## src/rtl/mips_load_store_unit.sv

```systemverilog
`default_nettype none
// ============================================================================
// mips_load_store_unit: one-at-a-time MIPS load/store sequencer for a
// big-endian, word-wide memory with a registered one-cycle read.
// Revision: 1.0
// ============================================================================
module mips_load_store_unit #(
  parameter int ADDR_W = 32,
  parameter int DATA_W = 32
) (
  input  logic              clk_i,
  input  logic              reset_i,
  input  logic              req_valid_i,
  output logic              req_ready_o,
  input  logic [3:0]        req_op_i,
  input  logic [ADDR_W-1:0] req_addr_i,
  input  logic [DATA_W-1:0] req_store_data_i,
  input  logic [DATA_W-1:0] req_rt_old_i,
  output logic              resp_valid_o,
  output logic              resp_err_o,
  output logic [DATA_W-1:0] resp_load_data_o,
  output logic              mem_active_o,
  output logic [ADDR_W-1:0] mem_address_o,
  output logic              mem_read_en_o,
  output logic              mem_wr_en_o,
  output logic [3:0]        mem_byte_en_o,
  output logic [DATA_W-1:0] mem_data_out_o,
  input  logic [DATA_W-1:0] mem_data_in_i
);

  localparam logic [1:0] S_IDLE    = 2'd0;
  localparam logic [1:0] S_ISSUE   = 2'd1;
  localparam logic [1:0] S_CAPTURE = 2'd2;
  localparam logic [1:0] S_RESP    = 2'd3;

  localparam logic [3:0] OP_LB  = 4'd0;
  localparam logic [3:0] OP_LBU = 4'd1;
  localparam logic [3:0] OP_LH  = 4'd2;
  localparam logic [3:0] OP_LHU = 4'd3;
  localparam logic [3:0] OP_LW  = 4'd4;
  localparam logic [3:0] OP_LWL = 4'd5;
  localparam logic [3:0] OP_LWR = 4'd6;
  localparam logic [3:0] OP_SB  = 4'd8;
  localparam logic [3:0] OP_SH  = 4'd9;
  localparam logic [3:0] OP_SW  = 4'd10;

  logic [1:0]        state_q, state_d;
  logic [3:0]        op_q, op_d;
  logic [1:0]        k_q, k_d;
  logic [DATA_W-1:0] rt_q, rt_d;

  logic              resp_valid_q, resp_valid_d;
  logic              resp_err_q, resp_err_d;
  logic [DATA_W-1:0] resp_load_data_q, resp_load_data_d;
  logic              mem_active_q, mem_active_d;
  logic [ADDR_W-1:0] mem_address_q, mem_address_d;
  logic              mem_read_en_q, mem_read_en_d;
  logic              mem_wr_en_q, mem_wr_en_d;
  logic [3:0]        mem_byte_en_q, mem_byte_en_d;
  logic [DATA_W-1:0] mem_data_out_q, mem_data_out_d;

  logic              w_accept;
  logic              w_req_load;
  logic              w_req_store;
  logic              w_req_bad;
  logic [4:0]        w_sh;
  logic [4:0]        w_rsh;
  logic [31:0]       w_byte_sh;
  logic [31:0]       w_half_sh;
  logic [31:0]       w_load_res;

  assign req_ready_o = (state_q == S_IDLE);
  assign w_accept    = (state_q == S_IDLE) && req_valid_i;
  assign w_req_load  = (req_op_i <= OP_LWR);
  assign w_req_store = (req_op_i == OP_SB) || (req_op_i == OP_SH) || (req_op_i == OP_SW);

  always_comb begin
    w_req_bad = 1'b0;
    if (!w_req_load && !w_req_store) begin
      w_req_bad = 1'b1;
    end else if ((req_op_i == OP_LH || req_op_i == OP_LHU || req_op_i == OP_SH) && req_addr_i[0]) begin
      w_req_bad = 1'b1;
    end else if ((req_op_i == OP_LW || req_op_i == OP_SW) && (req_addr_i[1:0] != 2'b00)) begin
      w_req_bad = 1'b1;
    end
  end

  // State and all registered outputs
  always_ff @(posedge clk_i) begin
    if (reset_i) begin
      state_q          <= S_IDLE;
      op_q             <= 4'd0;
      k_q              <= 2'd0;
      rt_q             <= '0;
      resp_valid_q     <= 1'b0;
      resp_err_q       <= 1'b0;
      resp_load_data_q <= '0;
      mem_active_q     <= 1'b0;
      mem_address_q    <= '0;
      mem_read_en_q    <= 1'b0;
      mem_wr_en_q      <= 1'b0;
      mem_byte_en_q    <= 4'd0;
      mem_data_out_q   <= '0;
    end else begin
      state_q          <= state_d;
      op_q             <= op_d;
      k_q              <= k_d;
      rt_q             <= rt_d;
      resp_valid_q     <= resp_valid_d;
      resp_err_q       <= resp_err_d;
      resp_load_data_q <= resp_load_data_d;
      mem_active_q     <= mem_active_d;
      mem_address_q    <= mem_address_d;
      mem_read_en_q    <= mem_read_en_d;
      mem_wr_en_q      <= mem_wr_en_d;
      mem_byte_en_q    <= mem_byte_en_d;
      mem_data_out_q   <= mem_data_out_d;
    end
  end

  always_comb begin
    state_d = state_q;
    op_d    = op_q;
    k_d     = k_q;
    rt_d    = rt_q;
    case (state_q)
      S_IDLE: begin
        if (req_valid_i) begin
          op_d    = req_op_i;
          k_d     = req_addr_i[1:0];
          rt_d    = req_rt_old_i;
          state_d = w_req_bad ? S_RESP : S_ISSUE;
        end
      end
      S_ISSUE:   state_d = (op_q <= OP_LWR) ? S_CAPTURE : S_RESP;
      S_CAPTURE: state_d = S_RESP;
      S_RESP:    state_d = S_IDLE;
      default:   state_d = S_IDLE;
    endcase
  end

  // Lane extraction: byte k of a big-endian word sits at W[31-8k -: 8]
  always_comb begin
    w_sh      = {k_q, 3'b000};
    w_rsh     = {2'd3 - k_q, 3'b000};
    w_byte_sh = mem_data_in_i >> (5'd24 - w_sh);
    w_half_sh = mem_data_in_i >> (5'd16 - w_sh);
    case (op_q)
      OP_LB:   w_load_res = {{24{w_byte_sh[7]}}, w_byte_sh[7:0]};
      OP_LBU:  w_load_res = {24'd0, w_byte_sh[7:0]};
      OP_LH:   w_load_res = {{16{w_half_sh[15]}}, w_half_sh[15:0]};
      OP_LHU:  w_load_res = {16'd0, w_half_sh[15:0]};
      OP_LWL:  w_load_res = (mem_data_in_i << w_sh) | (rt_q & ((32'd1 << w_sh) - 32'd1));
      OP_LWR:  w_load_res = (mem_data_in_i >> w_rsh) | (rt_q & ~(32'hFFFF_FFFF >> w_rsh));
      default: w_load_res = mem_data_in_i;
    endcase
  end

  // Registered outputs are decoded from the state being entered
  always_comb begin
    mem_active_d     = (state_d == S_ISSUE);
    mem_read_en_d    = (state_d == S_ISSUE) && (op_d <= OP_LWR);
    mem_wr_en_d      = (state_d == S_ISSUE) && (op_d >= OP_SB);
    mem_address_d    = mem_address_q;
    mem_byte_en_d    = 4'd0;
    mem_data_out_d   = '0;
    resp_valid_d     = (state_d == S_RESP);
    resp_err_d       = w_accept && w_req_bad;
    resp_load_data_d = resp_load_data_q;

    if (w_accept && !w_req_bad) begin
      mem_address_d = {req_addr_i[ADDR_W-1:2], 2'b00};
      case (req_op_i)
        OP_SB: begin
          mem_byte_en_d  = 4'b1000 >> req_addr_i[1:0];
          mem_data_out_d = {4{req_store_data_i[7:0]}};
        end
        OP_SH: begin
          mem_byte_en_d  = req_addr_i[1] ? 4'b0011 : 4'b1100;
          mem_data_out_d = {2{req_store_data_i[15:0]}};
        end
        OP_SW: begin
          mem_byte_en_d  = 4'b1111;
          mem_data_out_d = req_store_data_i;
        end
        default: begin
          mem_byte_en_d  = 4'd0;
          mem_data_out_d = '0;
        end
      endcase
    end

    if (state_q == S_CAPTURE) begin
      resp_load_data_d = w_load_res;
    end
  end

  assign resp_valid_o     = resp_valid_q;
  assign resp_err_o       = resp_err_q;
  assign resp_load_data_o = resp_load_data_q;
  assign mem_active_o     = mem_active_q;
  assign mem_address_o    = mem_address_q;
  assign mem_read_en_o    = mem_read_en_q;
  assign mem_wr_en_o      = mem_wr_en_q;
  assign mem_byte_en_o    = mem_byte_en_q;
  assign mem_data_out_o   = mem_data_out_q;

endmodule
`default_nettype wire

```

## config.mk

```make
export PLATFORM = asap7
export DESIGN_NAME = mips_load_store_unit
export DESIGN_NICKNAME = d
export VERILOG_FILES = /design/src/rtl/mips_load_store_unit.sv
export SDC_FILE = /design/constraint.sdc
export NUM_CORES = 1
export LEC_CHECK = 0
export BUFFER_PORTS_ARGS = -buffer_cell BUFx2_ASAP7_75t_R
export CAP_MARGIN = 20
export CELL_PAD_IN_SITES_DETAIL_PLACEMENT = 1
export CELL_PAD_IN_SITES_GLOBAL_PLACEMENT = 2
export CORE_ASPECT_RATIO = 1.25
export CORE_UTILIZATION = 34
export CORNER = BC
export DETAILED_ROUTE_END_ITERATION = 16
export GPL_ROUTABILITY_DRIVEN = 0
export PLACE_DENSITY = 0.9
export SLEW_MARGIN = 40
export SYNTH_ARGS = -nofsm -noshare
export SYNTH_HDL_FRONTEND = slang
export SYNTH_SLANG_ARGS = --single-unit
```

## constraint.sdc

```tcl
# times in ps, capacitances in fF
create_clock -name clk_i -period 240 [get_ports clk_i]
set_input_delay 12 -clock clk_i [delete_from_list [all_inputs] [get_ports clk_i]]
set_output_delay 12 -clock clk_i [all_outputs]
set_load 1 [all_outputs]
```

---- Word-level counts from Yosys, hierarchy flattened ----
Cells that the tools add are included.
cells by class
  reduce and logical (&&, ||, !) cells .... 21
  equal/unequal tests ..................... 16
  order comparisons ....................... 4
  bitwise operators ....................... 6
  div/mod/pow operators ................... 0
  shift operators ......................... 7
  $mul .................................... 0
  muxes and demuxes ....................... 13
  add/subtract/negate cells ............... 4
operators with widths
  operator                                                         number
  case mux 32 bit (6 select lines)                                 1
  case mux 32 bit (3 select lines)                                 1
  bitwise AND 32 bit                                               2
  bitwise OR 32 bit                                                2
  inverter 32 bit                                                  1
  << shifter 1 x 5 -> 32 bit (first input constant)                1
  << shifter 32 x 5 -> 32 bit                                      1
  right shift 32 x 5 -> 16 bit                                     1
  right shift 32 x 5 -> 32 bit                                     1
  right shift 32 x 5 -> 32 bit (first input constant)              1
  right shift 32 x 5 -> 8 bit                                      1
  subtractor 32 x 1 -> 32 bit (second input constant)              1
  == test 4 x 2 -> 1 bit (second input constant)                   4
  == test 4 x 3 -> 1 bit (second input constant)                   3
  == test 4 bit (second input constant)                            3
  less-or-equal comparator 4 x 3 -> 1 bit (second input constant)  3
  2-to-1 mux 4 bit                                                 3
  case mux 4 bit (3 select lines)                                  1
  subtractor 5 bit (first input constant)                          2
  logical AND 1 bit                                                8
  case mux 2 bit (4 select lines)                                  1
  == test 2 bit (second input constant)                            3
  logical OR 1 bit                                                 5
  == test 2 x 1 -> 1 bit (second input constant)                   2
  other kinds (13)                                                 19
storage, ports and cells
  logic and storage cells ................. 84
  memory bits (read-only) ................. 0
  memory bits (writable) .................. 0
  input port bits ......................... 135
  memories kept ........................... 0
  output and inout bits ................... 106
  bits in latches ......................... 0
  flip-flop bits (word level) ............. 143

---- Logic depth before layout (Yosys ltp) ----
Gate-level depths: netlist of the first run.
  depth in word-level cells ............... 11
  mapped depth ............................ 8

---- Worst setup path before layout of the first run ----
Ideal clock, no wire load.
  path type ............................... reg-to-reg
  start ................................... register op_q[2]
  end ..................................... register resp_load_data_q[2] (netlist: resp_load_data_o[2])
  data arrival time ....................... 174.9 ps
  setup slack ............................. 50.0 ps
  library setup time ...................... 15.0 ps
  path buffers ............................ 1
  cell stages (with the launch flop) ...... 7
  data required time ...................... 225.0 ps
  cells stage by stage .................... DFFHQNx1 > INVx1 > AND4x2 > AO21x1 > BUFx3 > AO221x1 > OA21x2
on the way
  word-level cells in the longest chain between the ends .. 2
  elaborated cells between the ends (all ways) .. 7
  those cells by class .................... 5 x eq/ne; 1 x mux; 1 x reduce/logical
RTL lines
  element                                         line  RTL
  start: declaration                              48    logic [3:0] op_q, op_d;
  start signal: assignment                        106   op_q <= op_d;
  == test 4 x 3 -> 1 bit (tied with other cells)  148   case (op_q)
  case mux 32 bit (6 select lines) *              148
  end signal: assignment                          111   resp_load_data_q <= resp_load_data_d;
  end: declaration                                54    logic [DATA_W-1:0] resp_load_data_q, resp_load_data_d;
Mark *: on every way between the ends. The rest lies on a longest branch, timed or not.
A chain may end at the register's enable or synchronous reset.

---- Worst setup path in the final report of the first run ----
  start ................................... register k_q[1]
  end ..................................... register resp_load_data_q[0] (netlist: resp_load_data_o[0])
on the way
  word-level cells in the longest chain between the ends .. 6
  elaborated cells between the ends (all ways) .. 16
  those cells by class .................... 4 x add/sub; 6 x shift; 1 x mux; 5 x bitwise
RTL lines
  element                                                                              line  RTL
  start: declaration                                                                   49    logic [1:0] k_q, k_d;
  start signal: assignment                                                             107   k_q <= k_d;
  parallel branches: the longest is 5 deep, another holds subtractor 32 x 1 -> 32 bit  --
  case mux 32 bit (6 select lines) *                                                   148
Mark *: on every way between the ends.

==> impl_results.md, run 1 <==
- Setup Total Neg Slack: 0 ps
- Status: completed
- DRT Wirelength: 4.29 mm
- Logic pwr share: 29.6%
- DP HPWL: 2.75 mm
- Share of cells above drive strength 1: between 50% and 60%
- Worst min-delay path endpoint: resp_load_data_o[29]$_SDFFE_PP0P_
- GRT M4 Usage: under 10%
- Via density: 6.90
- First-pass GRT wire length: 6.17 mm
- RSZ-0062 raised after global routing: no
- Unique cell type count in the Yosys netlist: 39
- Routed wire length per instance: 2.49 µm
- Synth warnings: 1
- Worst setup SP type: flop
- Hold Path Origin: mem_data_in_i[29]
- Vias in the first global route: 11300
- Critical path required time: about 280 ps
- Cells after Synth: 1002
- Vias: 11900
- Total GRT Usage: 11.0%
- Grt peak-use layer: M3
- CTS buffer count: 17
- Fin util: between 40% and 50%
- Slew HR: 51.8%
- Reg power frac: 30.9%
- Hold path cells: 5
- Setup violators final: 0
- Remaining global-route overflow: 0
- Max stage delay on crit path: 56 ps
- Critical Path Sink Type: flop
- Max Slew Vio Count: 0
- Post-CTS repair timing setup buffer count: 0
- CP max-delay cell: DFFHQNx1
- Filler cells: 2590
- Die Y: around 24 µm
- Pin count of the biggest net entering global routing: 58
- Critical R2R Launch: k_q[1]$_SDFFE_PP0P_
- Core Footprint: 366 µm²
- Max-capacitance violation count: 0
- Worst R2R End: resp_load_data_o[0]$_SDFFE_PP0P_
- Reg clk slew, reported paths: 10 ps
- H-tree lvl count: 4
- Worst Path Max Fanout: between 40 and 50
- Worst vdd ir: a little under 0.009 V
- Root Driver: BUFx8
- Clock share of power: between 30 and 40%
- Area growth syn-to-layout: 40.9%
- I/O Buffers: 238
- P_int: 2520 µW
- Reg2Reg Depth: 6
- Syn avg cell area: between 0.1 and 0.15 µm²
- Net Sw Power: 1030 µW
- Antenna-violating nets left: 0
- M3 GRT Util: 24.2%
- Num rows: a little under 80
- Crit Path Class: flop to flop
- Fin cells: 1721
- Hold Crit Class: input pin to flop
- Max Clock Freq: 4460 MHz
- Sw Share: 29.1%
- Worst Skew: 4.50 ps
- 1st-pass router iterations: 4
- Pwr Density: 20100 nW/µm²
- GR Layer Usage M2: 21.0%
- Initial core utilization: 34.3%
- Slew @ Worst Pin: 154 ps
- CP cell instances: BUFx6f > NAND2x1 > OA211x2 > AO21x1 > OA221x2 > AOI221x1
- Cell Area, Synth: 126 µm²
- DIE AREA: 451 µm²
- Worst-case clock buffer depth: 2
- Min cycle time layout: 224 ps
- Fin area: 177 µm²
- Final Hold Fails: 0
- Drt drc: 0
- Period utilization: 93.5%
- CTS tree: done
- Final nets: 1686
- Yosys reg bits: 143
- CTS Sinks: approximately 140
- # placed instances: about 1300
- IO Count: 241
- Die X: around 19 µm
- Clock Latency Late Sink: 60 ps
- Antenna fix cells: 0
- Placed cell area: 143 µm²
- Sequential fraction of the synthesis area: roughly a third
- Critical Path AT: approximately 270 ps
- Initial DRC count: 205
- P_leak: 0.109 µW
- Flop-to-flop setup slack: between 15 and 20 ps
## worst max path at each step
stage                     slack, ps           startpoint  cells after the start                                 to
after floorplan                  50   op_q[2]$_SDFF_PP0_                      6   resp_load_data_o[2]$_SDFFE_PP0P_
after global placement           31  k_q[1]$_SDFFE_PP0P_                      6  resp_load_data_o[11]$_SDFFE_PP0P_
after detailed placement         27  k_q[1]$_SDFFE_PP0P_                      6  resp_load_data_o[11]$_SDFFE_PP0P_
after CTS                        28   op_q[1]$_SDFF_PP0_                      6   resp_load_data_o[1]$_SDFFE_PP0P_
after global routing             13  k_q[1]$_SDFFE_PP0P_                      6   resp_load_data_o[0]$_SDFFE_PP0P_
final                            16  k_q[1]$_SDFFE_PP0P_                      6   resp_load_data_o[0]$_SDFFE_PP0P_
## power groups by stage
stage	combinational, µW	clock, µW	sequential [µW]
after floorplan	709	0	1110
after global placement	892	0	1120
after detailed placement	898	0	1120
after CTS	1020	1410	1100
after global routing	1100	1440	1100
final	1050	1410	1100
## through the flow
step,setup slack (ps),total power (µW),hold WS [ps]
6_report,15.6,3560,0.235
5_1_grt,13.2,3640,-0.0936
4_1_cts,27.5,3530,-25.0
3_5_place_dp,27.0,2020,26.0
3_3_place_gp,30.6,2010,25.5
2_1_floorplan,50.0,1820,11.5
## cell usage after synthesis, drive strengths merged
| master | count | area share, % |
|---|---|---|
| DFFHQN | 143 | 33 |
| NOR3 | 1 | 0.13 |
| OA31 | 9 | 1.6 |
| OA22 | 1 | 0.12 |
| AOI221 | 44 | 7.1 |
| AOI211 | 7 | 0.97 |
| NOR2 | 45 | 3.2 |
| OR2 | 20 | 1.4 |
| OA211 | 78 | 7.2 |
| AO211 | 2 | 0.37 |
| OA221 | 4 | 0.74 |
| AOI21 | 16 | 1.5 |
| OAI21 | 14 | 1.3 |
| AND2 | 66 | 4.7 |
| AO221 | 18 | 2.1 |
| OR4 | 1 | 0.081 |
| AO31 | 2 | 0.37 |
| TIELO | 1 | 0.035 |
| AND4 | 6 | 0.51 |
| OA222 | 4 | 0.56 |
| AO32 | 11 | 1.0 |
| XNOR2 | 1 | 0.14 |
| INV | 146 | 5.1 |
| AO21 | 85 | 5.9 |
| OR3 | 20 | 1.4 |
| OA21 | 41 | 3.3 |
| AO22 | 24 | 2.5 |
| AND3 | 40 | 3.0 |
| BUF | 90 | 6.2 |
| NAND2 | 62 | 4.3 |
## per-layer routing
metal	routed length, µm	share of wire [%]	up-vias
M5	196	4.6	0
M1	-	-	4597
M6	0	0	0
M7	0	0	-
M4	369	8.6	173
M3	2270	53	647
M2	1460	34	6466
## cell families (layout without fill, tap and decap cells)
group,Yosys count,after routing,synth area share [%]
and+or+nand+nor,261,261,18.7
DFF,143,143,33.2
AOI/OAI and AO/OA,360,360,36.7
buffers and inverters,236,796,11.3
xor gates and xnor gates,1,1,0.139
other,1,2,0.0348
## area by class of cell
cell class / instances / area (µm²) / share of cell area (%)
clock buffers: 25 / 7.71 / 4.35
clock inverters: 6 / 0.612 / 0.346
well taps: 158 / 4.61 / 2.60
tie cells: 2 / 0.0875 / 0.0494
multi-input cells: 622 / 69.9 / 39.5
inverters: 146 / 6.43 / 3.63
flip-flops and latches: 143 / 41.7 / 23.5
repair buffers: 619 / 46.1 / 26.0
## registers in the layout (all words and copies together), names as in the netlist
signal,count
k_q,2
mem_active_o,1
mem_address_o,30
mem_byte_en_o,4
mem_data_out_o,32
mem_read_en_o,1
mem_wr_en_o,1
op_q,4
resp_err_o,1
resp_load_data_o,32
resp_valid_o,1
rt_q,32
state_q,2
## repair_timing
| item | 4_1_cts | 5_1_grt |
|---|---|---|
| hold endpoints to repair | 137 | 50 |
| hold buffers | 275 | 75 |
| gates resized for setup | 0 | 0 |
| endpoints found under the setup margin | 0 | 0 |
## placed cells by master (no fill, tap or decap), drive strengths merged, types with 41 or more instances in the layout
cell,synthesis,routed
OA21,41,41
AO21,85,85
NAND2,62,62
DFFHQN,143,143
NOR2,45,45
OA211,78,78
INV,146,152
AOI221,44,44
BUF,90,644
AND2,66,66
## critical path: cells and delay by family, from the launching register on
| kind | cells | cell delay, ps |
|---|---|---|
| AOI/OAI and AO/OA | 4 | 91 |
| buffers and inverters | 1 | 26 |
| DFF | 1 | 56 |
| and+or+nand+nor | 1 | 16 |
Note: power is estimated with default switching activity, not from simulation.
==> run 2, diff against run 1 <==
==> constraint.sdc (replaced) <==
# times in ps, capacitances in fF
create_clock -name clk_i -period 240 [get_ports clk_i]
set_input_delay 36 -clock clk_i [delete_from_list [all_inputs] [get_ports clk_i]]
set_output_delay 36 -clock clk_i [all_outputs]
set_load 1 [all_outputs]
==> impl_results.md, run 2 (synthesis results as in run 1) <==
- Die X: 19.2 µm
- Reg clk slew, reported paths: roughly 10 ps
- Core Footprint: 366 µm²
- Remaining global-route overflow: 0
- M3 wire length: 1.97 mm
- Min cycle time layout: 227 ps
- Setup Total Neg Slack: 0 ps
- Sw Share: 30.2%
- Pin count of the biggest net entering global routing: slightly below 70
- Initial core utilization: 34.3%
- 1st-pass router iterations: 4
- I/O Buffers: 238
- RSZ-0062 raised after global routing: no
- H-tree lvl count: 4
- DP HPWL: 2.73 mm
- Root Driver: BUFx8
- Fin cells: 1478
- Post-CTS Resized: 0
- Placed cell area: 143 µm²
- Max Slew Vio Count: 0
- Critical path required time: 204 ps
- Initial DRC count: around 250
- CTS Sinks: 143
- Area growth syn-to-layout: 27.6%
- Slew @ Worst Pin: 169 ps
- Worst vdd ir: 0.00833 V
- Period utilization: ~95%
- Overall Power: 3430 µW
- Antenna fix cells: 0
- Most common cell after layout, fill and taps aside: BUFx2
- Fin util: 43.8%
- Max Clock Freq: 4400 MHz
- DIE AREA: 451 µm²
- P_leak: 0.0972 µW
- Worst Skew: around 4.6 ps
- Fin area: 160 µm²
- Via density: 7.25
- CTS buffer count: 17
- Critical Path AT: 191 ps
- CTS tree: done
- Reg power frac: 32.0%
- Die Y: 23.5 µm
- Status: completed
- First-pass GRT wire length: 5.68 mm
- Net Sw Power: ~1000 µW
- Worst Path Max Fanout: 15
- M2 WL: 1.37 mm
- Vias in the first global route: between 10000 and 15000
- Hold Crit Class: input pin to flop
- Setup violators final: 0
- Antenna-violating nets left: 0
- Share of cells above drive strength 1: 50.2%
- DRT Wirelength: 3.81 mm
- Final Hold Fails: 0
- Crit Path Class: flop to output port
- Final nets: ~1400
- Max-capacitance violation count: 0
- Clock Latency Late Sink: between 50 and 60 ps
- Routed wire length per instance: 2.58 µm
- Worst-case clock buffer depth: 2
- # placed instances: between 1000 and 1500
- Num rows: 79
- CP max-delay cell: DFFHQNx1
- Vias: between 10000 and 15000
- Slew HR: 47.2%
- WL M4: 317 µm
- IO Count: 241
- Critical Path Sink Type: output port
- Max stage delay on crit path: 47 ps
- Logic pwr share: approximately 28%
- Worst setup SP type: flop
- Drt drc: 0
- P_int: 2390 µW
- Most frequent cells in the layout: BUFx2 (346), INVx1 (143), DFFHQNx1 (142)
- Pwr Density: 21400 nW/µm²
- CP cell instances: NAND2x1 > INVx2 > BUFx3 > BUFx2
- Total GRT Usage: 10.1%
- Clock share of power: approximately 40%
run 2: cell types whose count changed in the layout (fill, tap and decap cells not counted), sizes merged:
cell / before / now
INV: 152 / 153
BUF: 644 / 396
CKINVDC: 0 / 4
run 2: cell type report:
cell class,instances,area [µm²]
Tap cell,158,4.61
Fill cell,2347,206
Tie cell,2,0.0875
Clock inverter,11,2.06
Inverter,146,6.43
Multi-Input combinational cell,622,69.9
Clock buffer,21,7.06
Timing Repair Buffer,375,28.6
Sequential cell,143,41.7
run 2: timing repair:
action	4_1_cts	5_1_grt
hold buffers	108	0
setup buffers	0	0
endpoints found under the hold margin	100	0
run 2: worst max-delay path: cells and delay by family (launching register included):
| family | cells | cell delay (ps) |
|---|---|---|
| buf+inv | 3 | 56 |
| flops | 1 | 47 |
| simple gates | 1 | 22 |
run 2: metal layers:
layer	global-route usage (%)	up-vias	part of all wire (%)
M7	0	-	0
M6	0	0	0
M5	3.47	2	4.0
M4	3.05	137	8.3
M3	21.8	614	52
M2	20.7	5850	36
M1	-	4110	-
run 2: power by group through the flow:
| stage | logic (µW) | registers (µW) | clock network (µW) |
|---|---|---|---|
| 6_report | 942 | 1100 | 1390 |
| 5_1_grt | 982 | 1100 | 1440 |
| 4_1_cts | 942 | 1100 | 1400 |
| 3_5_place_dp | 899 | 1120 | 0 |
| 3_3_place_gp | 893 | 1120 | 0 |
| 2_1_floorplan | 709 | 1110 | 0 |
run 2: final timing paths:
kind	startpoint	to	slack, ps	depth (start not counted)
hold / removal	req_addr_i[1]	k_q[1]$_SDFFE_PP0P_	4	2
setup / recovery	state_q[0]$_SDFF_PP0_	req_ready_o	13	4
setup reg to reg	k_q[1]$_SDFFE_PP0P_	resp_load_data_o[4]$_SDFFE_PP0P_	16	6
hold reg to reg	mem_address_o[17]$_SDFFE_PP0P_	mem_address_o[17]$_SDFFE_PP0P_	43	1
run 2: per-stage QoR:
step / setup slack (ps) / hold WS (ps)
finish: 12.8 / 4.18
global route: 2.87 / 1.16
CTS: 8.89 / 0.522
detailed placement: 29.3 / 42.0
global placement: 32.0 / 42.3
floorplan: 50.0 / 35.5
==> run 3, diff against run 2 <==
==> constraint.sdc (replaced) <==
# times in ps, capacitances in fF
create_clock -name clk_i -period 230 [get_ports clk_i]
set_input_delay 34.5 -clock clk_i [delete_from_list [all_inputs] [get_ports clk_i]]
set_output_delay 34.5 -clock clk_i [all_outputs]
set_load 1 [all_outputs]
==> impl_results.md, run 3 (synthesis results as in run 1) <==
- Drt drc: 0
- Vias in the first global route: 10500
- Clock Latency Late Sink: 60 ps
- Net Sw Power: 1050 µW
- Status: completed
- Routed wire length per instance: 2.55 µm
- Area growth syn-to-layout: 27.5%
- Reg clk slew, reported paths: 12 ps
- Final Hold Fails: 0
- 1st-pass router iterations: 4
- IO Count: 241
- Setup violators final: 0
- Worst vdd ir: roughly 0.0093 V
- DRT Wirelength: 3.79 mm
- CTS buffer count: 17
- Critical Path Sink Type: output port
- DP HPWL: 2.80 mm
- Die X: 19.2 µm
- Filler cells: 2395
- Worst Path Max Fanout: 15
- Worst Skew: roughly 5 ps
- Crit Path Class: flop to output port
- Antenna fix cells: 0
- First-pass GRT wire length: between 5 and 6 mm
- WL M4: 318 µm
- Initial core utilization: 34.3%
- Vias: 10700
- CTS Sinks: 143
- M2 WL: between 1 and 1.5 mm
- I/O Buffers: ~240
- Critical path required time: 196 ps
- Sw Share: just under 30%
- P_leak: 0.0972 µW
- Final nets: 1448
- P_int: 2490 µW
- Hold Slack: 0.424 ps
- Share of cells above drive strength 1: 50.4%
- Max-capacitance violation count: 0
- Placed cell area: between 100 and 150 µm²
- Critical Path AT: 187 ps
- DIE AREA: 451 µm²
- Antenna-violating nets left: 0
- Worst setup SP type: flop
- Logic pwr share: 27.8%
- Pwr Density: 22100 nW/µm²
- Setup Total Neg Slack: 0 ps
- Die Y: 23.5 µm
- Post-CTS Resized: 0
- Reg power frac: 32.3%
- Initial DRC count: 216
- Slew HR: a little under half
- Worst-case clock buffer depth: 2
- Via density: 7.22
- Slew @ Worst Pin: between 150 and 200 ps
- Overall Power: 3550 µW
- Total GRT Usage: 10.0%
- H-tree lvl count: 4
- Fin area: 160 µm²
- Clock share of power: 39.9%
- Pin count of the biggest net entering global routing: 58
- Remaining global-route overflow: 0
- M3 wire length: slightly below 2 mm
- RSZ-0062 raised after global routing: no
- Min cycle time layout: 221 ps
- Root Driver: BUFx8
- Core Footprint: approximately 370 µm²
- Max Clock Freq: 4520 MHz
- Hold Crit Class: input pin to flop
- Most frequent cells in the layout: BUFx2 (346), INVx1 (143), DFFHQNx1 (142)
- Num rows: 79
- Max Slew Vio Count: 0
- CTS tree: done
- Most common cell after layout, fill and taps aside: BUFx2
- Period utilization: 96.3%
run 3: worst paths after layout:
path / endpoint / startpoint / cells after the start / slack (ps)
worst max-delay path: req_ready_o / state_q[0]$_SDFF_PP0_ / 4 / 9
worst min-delay path: resp_load_data_o[4]$_SDFFE_PP0P_ / mem_data_in_i[4] / 3 / 0.4
worst max register to register: resp_load_data_o[3]$_SDFFE_PP0P_ / k_q[1]$_SDFFE_PP0P_ / 6 / 13
worst min register to register: resp_load_data_o[31]$_SDFFE_PP0P_ / resp_load_data_o[31]$_SDFFE_PP0P_ / 1 / 43
run 3: routing by layer:
layer / up-vias / part of all wire, % / GRT usage (%)
M7: - / 0 / 0
M6: 0 / 0 / 0
M5: 0 / 5.3 / 3.87
M4: 141 / 8.4 / 3.43
M3: 594 / 51 / 21.7
M2: 5852 / 35 / 19.8
M1: 4121 / - / -
run 3: power groups by stage:
stage               combinational, µW  clock, µW  sequential (µW)
floorplan                         740          0             1160
global route                     1030       1460             1150
global placement                  934          0             1170
CTS                               985       1430             1150
finish                            987       1410             1150
detailed placement                941          0             1170
run 3: area by class of cell:
cell class              count  area (µm²)  area share, %
inverters                 146        6.43           4.01
repair buffers            381        28.9           18.0
clock inverters             9        1.57          0.982
tie cells                   2      0.0875         0.0546
well taps                 158        4.61           2.87
clock buffers              22        7.09           4.42
flip-flops and latches    143        41.7           26.0
multi-input cells         622        69.9           43.6
run 3: critical path, cell delays in order, from the launching register on:
cell and delay (ps):
DFFHQNx1 44, NAND2x1 20, INVx2 12, BUFx3 23, BUFx2 20
run 3: what timing repair did:
item,4_1_cts,5_1_grt
setup buffers,0,1
hold buffers,106,2
setup endpoints to repair,0,1
hold endpoints to repair,98,2
run 3: per-stage QoR:
| step | setup WS (ps) | util, % | cells |
|---|---|---|---|
| 2_1_floorplan | 40.0 | - | 1003 |
| 3_3_place_gp | 23.9 | 39.2 | 1343 |
| 3_5_place_dp | 21.1 | 39.2 | 1343 |
| 4_1_cts | 0.973 | 43.7 | 1480 |
| 5_1_grt | 0.151 | 43.8 | 1483 |
| 6_report | 8.62 | 43.8 | 1483 |
